`config.mk`:
```
export PLATFORM = ihp-sg13g2
export DESIGN_NAME = button_int_ctrl
export DESIGN_NICKNAME = d
export VERILOG_FILES = /design/src/rtl/button_pkg.sv /design/src/rtl/btn_debounce.sv /design/src/rtl/button_int_ctrl.sv
export SDC_FILE = /design/constraint.sdc
export NUM_CORES = 1
export LEC_CHECK = 0
export BUFFER_PORTS_ARGS = -buffer_cell sg13g2_buf_2
export CORE_ASPECT_RATIO = 0.5
export CORE_MARGIN = 20
export CORE_UTILIZATION = 35
export DETAILED_ROUTE_END_ITERATION = 7
export SETUP_SLACK_MARGIN = 0.05
export SYNTH_ARGS = -nofsm -noshare
export SYNTH_HDL_FRONTEND = slang
export SYNTH_HIERARCHICAL = 1
export SYNTH_SLANG_ARGS = --single-unit
```
`constraint.sdc`:
```
create_clock -name clk -period 1.7 [get_ports clk]
set_input_delay 0.17 -clock clk [delete_from_list [all_inputs] [get_ports clk]]
set_output_delay 0.17 -clock clk [all_outputs]
set_load 0.02 [all_outputs]
```
`src/rtl/button_pkg.sv`:
```
// Shared definitions for the button interrupt front end: FSM states, button count,
// per-button interrupt vectors and the priority pick.
package button_pkg;

  localparam int unsigned NUM_BTN = 4;

  typedef enum logic [1:0] {
    IDLE,
    ISSUE,
    WAIT_ACK,
    WAIT_DONE
  } btn_state_t;

  localparam logic [15:0] INT_VECTOR [NUM_BTN] = '{16'h0f80, 16'h0fa0, 16'h0fc0, 16'h0fe0};

  // Highest-index set bit wins; ascending scan lets the last hit overwrite earlier ones.
  function automatic logic [NUM_BTN-1:0] highest_onehot(input logic [NUM_BTN-1:0] req);
    highest_onehot = '0;
    for (int unsigned i = 0; i < NUM_BTN; i++) begin
      if (req[i]) begin
        highest_onehot    = '0;
        highest_onehot[i] = 1'b1;
      end
    end
  endfunction

endpackage

```
`src/rtl/btn_debounce.sv`:
```
// One push-button: 2-FF synchronizer, inversion to active-high, and a debounce
// counter that accepts a level only after DEBOUNCE_CYCLES consecutive differing samples.
module btn_debounce #(
  parameter int unsigned DEBOUNCE_CYCLES = 500000
) (
  input  logic clk,
  input  logic rst_n,
  input  logic key_n,
  output logic stable,
  output logic press
);

  localparam int unsigned CW = $clog2(DEBOUNCE_CYCLES);
  localparam logic [CW-1:0] CNT_LAST = CW'(DEBOUNCE_CYCLES - 1);

  logic          sync1;
  logic          sync2;
  logic          level;
  logic [CW-1:0] cnt;

  assign level = ~sync2;

  always_ff @(posedge clk or negedge rst_n) begin
    if (!rst_n) begin
      sync1  <= 1'b1;
      sync2  <= 1'b1;
      stable <= 1'b0;
      cnt    <= '0;
      press  <= 1'b0;
    end else begin
      sync1 <= key_n;
      sync2 <= sync1;
      press <= 1'b0;
      if (level == stable) begin
        cnt <= '0;
      end else if (cnt == CNT_LAST) begin
        // press is registered alongside the toggle so it lines up with the new stable level
        stable <= level;
        cnt    <= '0;
        press  <= level;
      end else begin
        cnt <= cnt + 1'b1;
      end
    end
  end

endmodule

```
`src/rtl/button_int_ctrl.sv`:
```
// Button interrupt front end: debounces four keys, latches presses as pending
// requests and issues them one at a time, paced by the CPU's interrupt state.
module button_int_ctrl
  import button_pkg::*;
#(
  parameter int unsigned DEBOUNCE_CYCLES = 500000,
  parameter int unsigned ACK_TIMEOUT     = 8
) (
  input  logic                clk,
  input  logic                rst_n,
  input  logic [NUM_BTN-1:0]  key_n,
  input  logic                int_active,
  output logic [NUM_BTN-1:0]  buttons_pressed,
  output logic [NUM_BTN-1:0]  pending,
  output logic                merged
);

  localparam int unsigned TW = $clog2(ACK_TIMEOUT + 1);

  logic [NUM_BTN-1:0] press;
  logic [NUM_BTN-1:0] stable_unused;
  logic [NUM_BTN-1:0] issue_mask;
  logic [NUM_BTN-1:0] bp_d;
  logic [TW-1:0]      timer;
  logic [TW-1:0]      timer_d;
  btn_state_t         state;
  btn_state_t         state_d;

  for (genvar g = 0; g < NUM_BTN; g++) begin : g_btn
    btn_debounce #(
      .DEBOUNCE_CYCLES(DEBOUNCE_CYCLES)
    ) u_debounce (
      .clk    (clk),
      .rst_n  (rst_n),
      .key_n  (key_n[g]),
      .stable (stable_unused[g]),
      .press  (press[g])
    );
  end

  always_ff @(posedge clk or negedge rst_n) begin
    if (!rst_n) begin
      state <= IDLE;
    end else begin
      state <= state_d;
    end
  end

  always_comb begin
    state_d    = state;
    bp_d       = '0;
    timer_d    = timer;
    issue_mask = '0;
    case (state)
      IDLE: begin
        if ((pending != '0) && !int_active) begin
          issue_mask = highest_onehot(pending);
          bp_d       = issue_mask;
          state_d    = ISSUE;
        end
      end
      ISSUE: begin
        state_d = WAIT_ACK;
        timer_d = TW'(ACK_TIMEOUT);
      end
      WAIT_ACK: begin
        if (int_active) begin
          state_d = WAIT_DONE;
        end else if (timer <= TW'(1)) begin
          state_d = IDLE;
        end else begin
          timer_d = timer - 1'b1;
        end
      end
      WAIT_DONE: begin
        if (!int_active) begin
          state_d = IDLE;
        end
      end
      default: state_d = IDLE;
    endcase
  end

  // A press landing on the bit being issued re-sets it, so set beats clear.
  always_ff @(posedge clk or negedge rst_n) begin
    if (!rst_n) begin
      buttons_pressed <= '0;
      pending         <= '0;
      merged          <= 1'b0;
      timer           <= '0;
    end else begin
      buttons_pressed <= bp_d;
      pending         <= (pending & ~issue_mask) | press;
      merged          <= |(press & pending);
      timer           <= timer_d;
    end
  end

endmodule

```
# [Word-level counts from Yosys, hierarchy flattened]
# Index checks and enable logic that the tools add are counted.
[op_classes] addsub=5 n_lt_le_gt_ge=1 eq_ne=16 muxes=30 n_bitwise=12 reduce_logical=12
[op_table] cell="two-way mux 19 bit" count=8
[op_table] cell="adder 19 x 1 -> 19 bit (second input constant)" count=4
[op_table] cell="== test 19 bit (second input constant)" count=4
[op_table] cell="two-way mux 4 bit" count=7
[op_table] cell="two-way mux 1 bit" count=9
[op_table] cell="AND 4 bit" count=2
[op_table] cell="two-way mux 2 bit" count=4
[op_table] cell="!= test 2 bit (second input constant)" count=4
[op_table] cell="inverter 1 bit" count=8
[op_table] cell="case mux 2 bit (4 select lines)" count=1
[op_table] cell="case mux 4 bit (2 select lines)" count=1
[op_table] cell="AND reduction 2 bit" count=4
[op_table] cell="AND reduction 3 bit" count=2
[op_table] cell="== test 1 bit" count=4
[op_table] cell="== test 2 bit (second input constant)" count=2
[op_table] cell="less-or-equal comparator 4 x 1 -> 1 bit (second input constant)" count=1
[op_table] cell="inverter 4 bit" count=1
[op_table] cell="OR 4 bit" count=1
[op_table] cell="nonzero test 4 bit" count=1
[op_table] cell="OR reduction 4 bit" count=1
[op_table] cell="subtractor 4 x 1 -> 4 bit (second input constant)" count=1
[op_table] cell="!= test 3 bit (second input constant)" count=1
[op_table] cell="== test 2 x 1 -> 1 bit (second input constant)" count=1
[op_table] cell="logical NOT 2 bit" count=1
[op_table] cell="3 further kinds" count=3
[totals] regBits=107 output_inout_bits=9 wordCells=101

# [Longest topological paths before layout]
# Gate-level depths: netlist (run 1).
[depth] depth_word=9 mapped_depth=5

# [Hierarchy]
# Netlist (run 1), hierarchy kept.
[by_module_without_submodules] mod="btn_debounce" n_inst=4 cells_each=109 area_each_um2=2024.9 seq_area_each_um2=1126.7
[by_module_without_submodules] mod="button_int_ctrl" n_inst=1 cells_each=66 area_each_um2=1246.4 seq_area_each_um2=734.8

# [Worst setup path before layout (run 1)]
# OpenSTA, ideal clock, no wires.
[synth_path] path_kind="register -> register" startpoint="reg g_btn[0].u_debounce.cnt[1]" endpoint="reg g_btn[0].u_debounce.cnt[17]" arrival_ps=972 required_ps=1561 path_slack_ps=589 path_stages_with_launch=6 n_path_buf=1 path_cell_list="dfrbpq_1 > nand4_1 > buf_2 > nor4_2 > mux2_2 > nor4_1"
[synth_via] elab_chain_len=3 elab_cells_between_ends=4 classes_between="add/sub: 1; eq/ne: 1; mux: 2"
[synth_lines] item="from (decl)" line_no="btn_debounce.sv:19" rtl="logic [CW-1:0] cnt;"
[synth_lines] item="from (signal assigned)" line_no="btn_debounce.sv:42" rtl="cnt <= cnt + 1'b1;"
[synth_lines] item="adder 19 x 1 -> 19 bit or == test 19 bit (tied branches)" line_no="btn_debounce.sv:42, btn_debounce.sv:36"
[synth_lines] item="two-way mux 19 bit *" line_no="btn_debounce.sv:36" rtl="end else if (cnt == CNT_LAST) begin"
[synth_lines] item="two-way mux 19 bit *" line_no="btn_debounce.sv:34" rtl="if (level == stable) begin"
# Every way passes the cells marked *; elsewhere a longest branch is shown, timed or not.
# A chain may end at the register's enable or synchronous reset.

# [Worst setup path after layout (run 1)]
[layout_path] startpoint="reg g_btn[1].u_debounce.cnt[4]" endpoint="reg g_btn[1].u_debounce.cnt[17]"
[layout_via] elab_chain_len=3 elab_cells_between_ends=4 classes_between="add/sub: 1; eq/ne: 1; mux: 2"
[layout_lines] item="from (decl)" line_no="btn_debounce.sv:19"
[layout_lines] item="from (signal assigned)" line_no="btn_debounce.sv:42"
[layout_lines] item="adder 19 x 1 -> 19 bit or == test 19 bit (tied branches)" line_no="btn_debounce.sv:42, btn_debounce.sv:36"
[layout_lines] item="two-way mux 19 bit *" line_no="btn_debounce.sv:36"
[layout_lines] item="two-way mux 19 bit *" line_no="btn_debounce.sv:34"
# Marked as above.

==> results.md, run 1 <==
- Die X: 271.1 um
- CP startpoint kind: flop
- Sequential element share of the synthesized area: 56.09%
- Fin. max-slew vios: 0
- Failing checks: max-fanout violations
- CTS sink cnt: 107
- Crit path cell chain: nand3_1 > nor4_2 > mux2_2 > nor4_1
- Instance count of the mapped netlist: 502
- Setup Skew: 0.01296 ns
- Pre-CTS setup slack: 0.3518 ns
- TNS Setup: 0 ns
- Slowest stage delay, CP: 0.31 ns
- Max Cap Violations: 0
- Setup-failing EPs final: 0
- Post-detailed-route via-to-cell ratio: 6.246
- Ports: 16
- Relative slew margins: 84.09%
- DR vias: 3510
- Worst VDD drop: 3777 uV
- WL Metal2: 7030 um
- Critical Path End Type: flop
- WP data required: 1.86 ns
- P&R area growth vs syn: 11.69%
- PnR worst setup slack: 0.3620 ns
- Measured slew at the worst slew-check pin: 0.3989 ns
- CTS Hold Bufs: 4
- DRT antenna net count: 0
- DRC: 0
- Post-CTS setup buffer count: 0
- XOR/XNOR Fraction of Synth Area: 9.940%
- Final Hold Viols: 0
- Mux share of post-synthesis cell area: 2.796%
- Clock latency at the later pin of the worst-skew pair: 0.30 ns
- Largest family of logic cells by synthesized area: simple AND/OR/NAND/NOR gates
- FF-to-FF Start: g_btn[1].u_debounce/cnt[4]
- GRT Overall Usage: 4.298%
- Synthesized area per cell: 18.62 um2
- Yosys warns: 7
- Tapcells inserted: 0
- CP delay by family, top: simple AND/OR/NAND/NOR gates
- Tmin final: 1.338 ns
- CTS resizes: 0
- Hold Crit Class: in2reg
- Arr. time, crit path: 1.50 ns
- Post-DP HPWL: 9125 um
- Worst setup startpoint: g_btn[1].u_debounce/cnt[4]
- DIE AREA: 42170 um2
- Metal3 WL: 5756 um
- Max stage delay cell, worst path: nor4_2
- Max-fanout violation count: 1
- Post-synthesis net count: 509
- CP endpoint: g_btn[1].u_debounce/cnt[17]
- Initial antenna violation count: 0
- Congestion Overflow GR: 0
- Placer Congestion: 0.4531
- Synth unique cells: 34
- Syn Std Cell Area: 9346 um2
- H-tree lvl count: 4
- Fmax: 0.7474 GHz
- Die height: 155.6 um
- R2R Setup Slk: 0.36 ns
- CTS Buf Count: 17
- CP Depth: 4
- Metal4 wire length: 36 um
- Final Cell Area: 10440 um2
- DRT Wirelength: 12820 um
- Number of global-route vias before repair: 3745
- Largest net degree at the start of global routing: 17
- WS Path Type: reg2reg
- Area after DPL: 9596 um2
- RSZ-0062 raised after global routing: no
- Status: finished, violations left
- Initial Utilization: 36.93%
- Drt pass-1 iters: 4
- Clk pin slew, worst setup/hold paths: 0.03 ns
- Diode count: 0
- First-pass GRT wire length: 22000 um
- Core Box Area: 25310 um2
- Worst-path fanout max: 8
- CTS root buffer: buf_8
- Post-synthesis simple-gate area fraction: 25.57%
- Port bufs: 15
- Share of cells above drive strength 1: 11.21%
- R2r endpoint: g_btn[1].u_debounce/cnt[17]
- Nets: 566
- Worst path bufs/invs: 0
- Crit share post-route: 78.71%
- CTS tree: done
- Clk buf depth: 2
- Pwr dens: 569.7 nW/um2
- Wirelength per Cell: 22.82 um
- DR iter-0 viols: 114
- Core Rows: 29
- Main flop type after synthesis: dfrbpq_1
- #FFs+latches synth: 107
- Reg2Reg Depth: 4
- Leak: 983.6 nW
- Power Total: 0.005946 W
- Fraction of the mapped netlist area in compound gates: 1.882%
==> where the power goes <==
part | total [W] | internal (W) | switching [W]
logic | 0.000257 | 0.000120 | 0.000137
registers | 0.00358 | 0.00352 | 0.0000586
clock network | 0.00211 | 0.00142 | 0.000695
total | 0.00595 | 0.00506 | 0.000890
==> logic make-up after synthesis <==
kind of cell | count (synthesis)
xor gates and xnor gates | 64
and+or+nand+nor | 246
DFF | 107
muxes | 14
buffers and inverters | 54
AOI/OAI and AO/OA | 17
==> synth_stat cells, types with 3 or more instances <==
master | n | area share, %
nand3_1 | 18 | 1.7
and3_2 | 4 | 0.54
xor2_1 | 12 | 1.9
nor2b_1 | 6 | 0.58
nand2_1 | 20 | 1.6
nor3_1 | 34 | 3.3
mux2_2 | 4 | 0.85
a22oi_1 | 3 | 0.35
buf_1 | 12 | 0.93
nor4_2 | 9 | 2.1
nand2_2 | 4 | 0.47
xnor2_1 | 52 | 8.1
a21o_1 | 3 | 0.41
nand4_1 | 20 | 2.3
nor2_1 | 67 | 5.2
buf_2 | 4 | 0.39
or4_2 | 4 | 0.70
inv_1 | 37 | 2.2
a21oi_1 | 6 | 0.58
nand2b_1 | 7 | 0.68
and4_2 | 4 | 0.70
mux2_1 | 10 | 1.9
o21ai_1 | 4 | 0.39
nor4_1 | 30 | 3.5
and3_1 | 4 | 0.54
or2_1 | 6 | 0.58
dfrbpq_1 | 107 | 56
and2_1 | 5 | 0.49
==> sequential cells by signal, indices dropped and copies added, names as in the netlist <==
| signal | flops |
|---|---|
| timer | 4 |
| g_btn.u_debounce/stable | 4 |
| g_btn.u_debounce/sync1 | 4 |
| g_btn.u_debounce/cnt | 76 |
| merged | 1 |
| g_btn.u_debounce/sync2 | 4 |
| g_btn.u_debounce/press | 4 |
| pending | 4 |
| buttons_pressed | 4 |
| state | 2 |
==> layout by cell type, fill, tap and decap left out, types with 9 or more instances in the layout <==
| master | count |
|---|---|
| nand3_1 | 18 |
| nand4_1 | 20 |
| buf_2 | 15 |
| inv_1 | 42 |
| xnor2_1 | 52 |
| buf_16 | 16 |
| nor3_1 | 34 |
| nor4_2 | 9 |
| dfrbpq_1 | 107 |
| nand2_1 | 20 |
| nor2_1 | 67 |
| buf_1 | 36 |
| mux2_1 | 10 |
| xor2_1 | 12 |
| nor4_1 | 30 |
==> per-stage QoR <==
step | hold WS, ns | utilization [%] | cells
floorplan | 0.1836 | - | 502
global placement | 0.1842 | 37.92 | 536
detailed placement | 0.1845 | 37.92 | 536
CTS | 0.1030 | 41.24 | 562
global route | 0.09480 | 41.24 | 562
finish | 0.1232 | 41.24 | 562
==> worst register-to-register path, delay by kind of cell (launching register included) <==
| family | cells | stage delay (ns) |
|---|---|---|
| and+or+nand+nor | 3 | 0.72 |
| muxes | 1 | 0.24 |
| DFF | 1 | 0.23 |
==> metal layers <==
| layer | GRT usage [%] | up-vias | share of wire [%] |
|---|---|---|---|
| Metal2 | 10.58 | 1567 | 55 |
| Metal4 | 0 | 0 | 0.28 |
| Metal1 | - | 1929 | - |
| Metal5 | 0 | - | 0 |
| Metal3 | 7.020 | 14 | 45 |
==> how the worst min path moves through the flow <==
stage                                 to  cells past startpoint                      start  slack (ns)
5_1_grt                         state[0]                      2                 int_active        0.09
6_report                        state[0]                      2                 int_active        0.12
4_1_cts                         state[0]                      2                 int_active        0.10
3_3_place_gp   g_btn[0].u_debounce/sync2                      0  g_btn[0].u_debounce/sync1        0.18
3_5_place_dp   g_btn[3].u_debounce/sync2                      0  g_btn[3].u_debounce/sync1        0.18
2_1_floorplan  g_btn[0].u_debounce/sync2                      0  g_btn[0].u_debounce/sync1        0.18
==> area by class of cell <==
cell class	instances	area [um2]
sequential	107	5242
fill	1498	14870
clock buffer	17	749.3
timing repair buffer	55	462.7
multi-input combinational	341	3756
clock inverter	5	27.22
inverter	37	201.4
Power figures use the tool's default switching activity.
==> run 2, diff against run 1 <==
--- a/config.mk
+++ b/config.mk
@@ -5,6 +5,7 @@
 export SDC_FILE = /design/constraint.sdc
 export NUM_CORES = 1
 export LEC_CHECK = 0
+export ABC_AREA = 1
 export BUFFER_PORTS_ARGS = -buffer_cell sg13g2_buf_2
 export CORE_ASPECT_RATIO = 0.5
 export CORE_MARGIN = 20
==> constraint.sdc (replaced) <==
create_clock -name clk -period 1.35 [get_ports clk]
set_input_delay 0.135 -clock clk [delete_from_list [all_inputs] [get_ports clk]]
set_output_delay 0.135 -clock clk [all_outputs]
set_load 0.02 [all_outputs]
==> results.md, run 2 <==
- Status: finished, violations left
- Failing checks: max-fanout violations, negative setup slack
- Post-synthesis net count: 528
- Largest net degree at the start of global routing: 17
- Wirelength per Cell: 18.87 um
- Cell accounting for the most synthesized area: dfrbpq_1
- Metal3 WL: 5154 um
- Critical Path End Type: flop
- Switching Share: 16.55%
- Worst-path fanout max: 4
- Reg power frac: 58.3%
- Max stage delay cell, worst path: dfrbpq_2
- Diode count: 0
- Synthesized area per cell: 16.84 um2
- R2R Setup Slk: -0.11 ns
- Synth top area cells: dfrbpq_1 60%, nor2_1 7.2%, nor3_1 6.6%, inv_1 4.3%, nand2_1 4.2%
- WP data required: 1.53 ns
- Post-DP HPWL: 8907 um
- Syn Std Cell Area: 8773 um2
- Max Cap Violations: 0
- Most frequent cells after synthesis: 107 x dfrbpq_1, 87 x nor2_1, 70 x inv_1, 64 x nor3_1, 51 x nand2_1
- Core Box Area: 23670 um2
- DIE AREA: 40100 um2
- Arr. time, crit path: 1.63 ns
- Main flop type after synthesis: dfrbpq_1
- Clock Power Share: 35.0%
- #FFs+latches synth: 107
- Hold Crit Class: in2reg
- Max-fanout violation count: 1
- Setup Skew: 0.01264 ns
- Slowest stage delay, CP: 0.18 ns
- Synth unique cells: 24
- Crit path cell chain: nand3_1 > nor3_2 > nand4_1 > nor3_2 > nand4_1 > buf_2 > nor3_2 > nand3_1 > nand2b_2 > nor2b_2
- Ports: 16
- Final Hold Viols: 0
- Hold endpoint: buttons_pressed[1]
- Reg2Reg Depth: 10
- Tapcells inserted: 0
- Top-count cell post-synth: dfrbpq_1
- Yosys warns: 7
- Drt pass-1 iters: 4
- Pwr dens: 733.9 nW/um2
- Tmin final: 1.457 ns
- Sequential element share of the synthesized area: 59.75%
- Placer Congestion: 0.4569
- PnR worst setup slack: -0.1067 ns
- Commonest non-fill, non-tap cell in the layout: dfrbpq_1
- Max reg flops: 76
- Leak: 876.6 nW
- CP startpoint kind: flop
- Hold Path Depth: 2
- Net switching power figure: 0.001297 W
- Clock latency at the later pin of the worst-skew pair: 0.30 ns
- Crit share post-route: 107.9%
- First-pass GRT wire length: 20950 um
- Int Pwr: 0.006540 W
- FF-to-FF Start: g_btn[0].u_debounce/cnt[0]
- Nets: 656
- Die height: 152.0 um
- Hold Path Origin: int_active
- Finished Layout Cells: 660
- Clk buf depth: 2
- Instance count of the mapped netlist: 521
- CP delay by family, top: simple AND/OR/NAND/NOR gates
- CTS root buffer: buf_8
- CTS Buf Count: 17
- Hold WS: 0.02644 ns
- TNS Setup: -0.3711 ns
- Measured slew at the worst slew-check pin: 0.2753 ns
- Synth top area share: 59.75%
- Placed Cells: 591
- DRC: 0
- Clk pin slew, worst setup/hold paths: 0.03 ns
- R2r endpoint: g_btn[0].u_debounce/cnt[18]
- Setup-failing EPs final: 9
- DRT Wirelength: 12450 um
- Largest register by flop count: g_btn.u_debounce/cnt
- DRT antenna net count: 0
- H-tree lvl count: 4
- Most frequent cells in the layout: 101 x dfrbpq_1, 81 x buf_1, 80 x nor2_1
- Port bufs: 15
- Relative slew margins: 89.02%
- Initial antenna violation count: 0
- DR vias: 3688
- CTS tree: done
- Core Rows: 28
- Post-detailed-route via-to-cell ratio: 5.588
- Comb pwr share: 6.8%
- GRT Overall Usage: 4.267%
- Initial Utilization: 37.06%
- Power Total: 0.007839 W
- Die X: 263.9 um
- Worst path bufs/invs: 1
- WL Metal2: 7138 um
- Fin. max-slew vios: 0
- Congestion Overflow GR: 0
- Share of cells above drive strength 1: 20.76%
- Worst VDD drop: 8782 uV
- P&R area growth vs syn: 21.76%
- DR iter-0 viols: 147
- RSZ-0062 raised after global routing: yes
- Metal4 wire length: 161 um
- Pre-CTS setup slack: -0.08543 ns
- Fmax: 0.6865 GHz
- CP most frequent cell: nor3_2
- CTS sink cnt: 107
- Number of global-route vias before repair: 3829
- WS Path Type: reg2reg
run 2: metal layers:
layer | vias up | global-route usage, % | part of all wire, %
Metal4 | 0 | 0 | 1.3
Metal2 | 1595 | 10.64 | 57
Metal1 | 2055 | - | -
Metal5 | - | 0 | 0
Metal3 | 38 | 6.815 | 41
run 2: worst max path at each step:
stage                                     startpoint                           to  slack, ns  depth (start not counted)
after floorplan           g_btn[0].u_debounce/cnt[1]  g_btn[0].u_debounce/cnt[18]      -0.12                          9
after global placement    g_btn[0].u_debounce/cnt[1]  g_btn[0].u_debounce/cnt[18]      -0.02                         10
after detailed placement  g_btn[0].u_debounce/cnt[2]  g_btn[0].u_debounce/cnt[18]      -0.09                         10
after CTS                 g_btn[0].u_debounce/cnt[2]  g_btn[0].u_debounce/cnt[18]      -0.04                         10
after global routing      g_btn[0].u_debounce/cnt[0]  g_btn[0].u_debounce/cnt[18]      -0.24                         10
final                     g_btn[0].u_debounce/cnt[0]  g_btn[0].u_debounce/cnt[18]      -0.11                         10
run 2: logic make-up (layout without fill, tap and decap cells):
logic type / Yosys count / count (layout) / synth area share [%]
buf+inv: 79 / 218 / 5.295
flops: 107 / 107 / 59.75
xor+xnor: 6 / 6 / 0.9928
simple gates: 314 / 314 / 32.33
compound gates: 15 / 15 / 1.634
run 2: power groups by stage:
stage          sequential, W  clock, W  combinational [W]
2_1_floorplan        0.00461         0           0.000348
3_3_place_gp         0.00461         0           0.000507
3_5_place_dp         0.00461         0           0.000516
4_1_cts              0.00457   0.00280           0.000533
5_1_grt              0.00458   0.00290           0.000596
6_report             0.00457   0.00274           0.000530
run 2: final cells by class:
type                       count  area (um2)
clock buffer                  25       807.4
clock inverter                 5       27.22
fill                        1369       12990
inverter                      74       426.4
multi-input combinational    335        3208
sequential                   107        5253
timing repair buffer         114       959.8
run 2: timing repair:
item,4_1_cts,5_1_grt
hold endpoints to repair,4,0
hold buffers,4,0
setup buffers,34,15
endpoints found under the setup margin,17,33
resized for setup,21,26
cloned,0,0
pin swaps,14,9
run 2: stage by stage:
stage / utilization, % / instance area (um2)
finish: 45.12 / 10680
global route: 45.12 / 10680
CTS: 44.67 / 10570
detailed placement: 39.48 / 9346
global placement: 39.48 / 9346
floorplan: - / 8780
==> run 3, diff against run 2 <==
==> constraint.sdc (replaced) <==
create_clock -name clk -period 1.8 [get_ports clk]
set_input_delay 0.18 -clock clk [delete_from_list [all_inputs] [get_ports clk]]
set_output_delay 0.18 -clock clk [all_outputs]
set_load 0.02 [all_outputs]
==> results.md, run 3 (synthesis gave the netlist of run 2 again) <==
- CTS root buffer: buf_8
- Fill count: 1394
- Final Hold Viols: 0
- Nets: 595
- Hold Crit Class: in2reg
- Max reg flops: 76
- Max Cap Violations: 0
- TNS Setup: 0 ns
- Die height: 152.0 um
- Measured slew at the worst slew-check pin: 0.2214 ns
- Fin. max-slew vios: 0
- Ports: 16
- Status: finished, violations left
- Post-detailed-route via-to-cell ratio: 5.780
- CP most frequent cell: nor3_2
- Core Box Area: 23670 um2
- Critical Path End Type: flop
- DRT Wirelength: 11670 um
- WP data required: 1.98 ns
- Core Rows: 28
- CTS resizes: 0
- Setup Skew: 0.005309 ns
- Crit path cell chain: nand3_1 > nor3_2 > nand4_1 > nor3_2 > nand4_1 > buf_2 > nor3_2 > nand3_1 > nand2b_2 > nor2b_2
- Clk buf depth: 2
- Clk pin slew, worst setup/hold paths: 0.03 ns
- H-tree lvl count: 4
- Diode count: 0
- Worst-path fanout max: 4
- DR iter-0 viols: 149
- Initial antenna violation count: 0
- Slowest stage delay, CP: 0.21 ns
- Die X: 263.9 um
- Drt pass-1 iters: 4
- CTS Buf Count: 17
- Clock latency at the later pin of the worst-skew pair: 0.30 ns
- Share of cells above drive strength 1: 14.21%
- CTS tree: done
- Commonest non-fill, non-tap cell in the layout: dfrbpq_1
- Max-fanout violation count: 1
- Pwr dens: 580.9 nW/um2
- RSZ-0062 raised after global routing: no
- Reg2Reg Depth: 10
- Largest register by flop count: g_btn.u_debounce/cnt
- Number of global-route vias before repair: 3577
- Most frequent cells in the layout: 107 x dfrbpq_1, 87 x nor2_1, 75 x inv_1
- Relative slew margins: 91.17%
- Placer Congestion: 0.4531
- GRT Overall Usage: 4.064%
- Hold Path Depth: 2
- CP startpoint kind: flop
- Initial Utilization: 37.06%
- CP Depth: 10
- CTS sink cnt: 107
- Tmin final: 1.612 ns
- Failing checks: max-fanout violations
- WS Path Type: reg2reg
- CP delay by family, top: simple AND/OR/NAND/NOR gates
- Fmax: 0.6205 GHz
- Worst path bufs/invs: 1
- First-pass GRT wire length: 19920 um
- Leak: 915.2 nW
- Wirelength per Cell: 19.74 um
- Post-DP HPWL: 8563 um
- Arr. time, crit path: 1.79 ns
- Tapcells inserted: 0
- DRC: 0
- P&R area growth vs syn: 13.61%
- Crit share post-route: 89.53%
- Max stage delay cell, worst path: nand4_1
- Port bufs: 15
- Setup-failing EPs final: 0
- Largest net degree at the start of global routing: 17
- Congestion Overflow GR: 0
- Worst VDD drop: 9996 uV
- DR vias: 3416
- DRT antenna net count: 0
- Power Total: 0.005789 W
- DIE AREA: 40100 um2
==> run 3: path summary, 6_finish.rpt <==
kind,startpoint,endpoint,slack [ns]
max,g_btn[0].u_debounce/cnt[0],g_btn[0].u_debounce/cnt[18],0.19
min,int_active,buttons_pressed[1],0.06
min in group asynchronous,rst_n,g_btn[0].u_debounce/cnt[12],0.31
max reg2reg,g_btn[0].u_debounce/cnt[0],g_btn[0].u_debounce/cnt[18],0.19
max in group asynchronous,rst_n,g_btn[2].u_debounce/cnt[3],1.16
min reg2reg,g_btn[2].u_debounce/sync1,g_btn[2].u_debounce/sync2,0.19
==> run 3: stage by stage <==
stage / area (um2) / std cells / setup slack [ns] / hold slack, ns / utilization, %
3_5_place_dp: 9068 / 559 / 0.1375 / 0.1862 / 38.30
4_1_cts: 9910 / 585 / 0.1258 / 0.04873 / 41.86
2_1_floorplan: 8773 / 521 / 0.3281 / 0.1836 / -
5_1_grt: 9967 / 591 / 0.05552 / 0.04873 / 42.10
6_report: 9967 / 591 / 0.1884 / 0.06445 / 42.10
3_3_place_gp: 9068 / 559 / 0.2167 / 0.1840 / 38.30
==> run 3: worst reg2reg max path, stage delays in order, from the launching register on <==
cell and delay [ns]:
dfrbpq_1 0.20, nand3_1 0.14, nor3_2 0.11, nand4_1 0.21, nor3_2 0.18, nand4_1 0.16
buf_2 0.12, nor3_2 0.12, nand3_1 0.13, nand2b_2 0.04, nor2b_2 0.09
==> run 3: routing by layer <==
metal | wire length, um | up-vias | GRT usage, %
Metal1 | - | 1911 | -
Metal2 | 6546 | 1486 | 10.16
Metal3 | 5049 | 19 | 6.475
Metal4 | 72 | 0 | 0
Metal5 | 0 | - | 0
==> run 3: what timing repair did <==
action                                  CTS  global route
setup buffers                             0             6
hold buffers                              4             0
endpoints found under the setup margin    0            10
endpoints found under the hold margin     4             0
==> run 3: power breakdown <==
part | switching [W] | total [W] | internal [W]
clock network | 0.000645 | 0.00198 | 0.00134
registers | 0.0000749 | 0.00343 | 0.00335
logic | 0.000227 | 0.000378 | 0.000150
==> run 3: cell type report <==
| type | count | area (um2) | share of cell area, % |
|---|---|---|---|
| Multi-Input combinational cell | 335 | 3066 | 30.77 |
| Clock inverter | 5 | 27.22 | 0.2731 |
| Sequential cell | 107 | 5242 | 52.59 |
| Inverter | 74 | 420.9 | 4.224 |
| Clock buffer | 17 | 749.3 | 7.519 |
| Timing Repair Buffer | 53 | 460.9 | 4.624 |
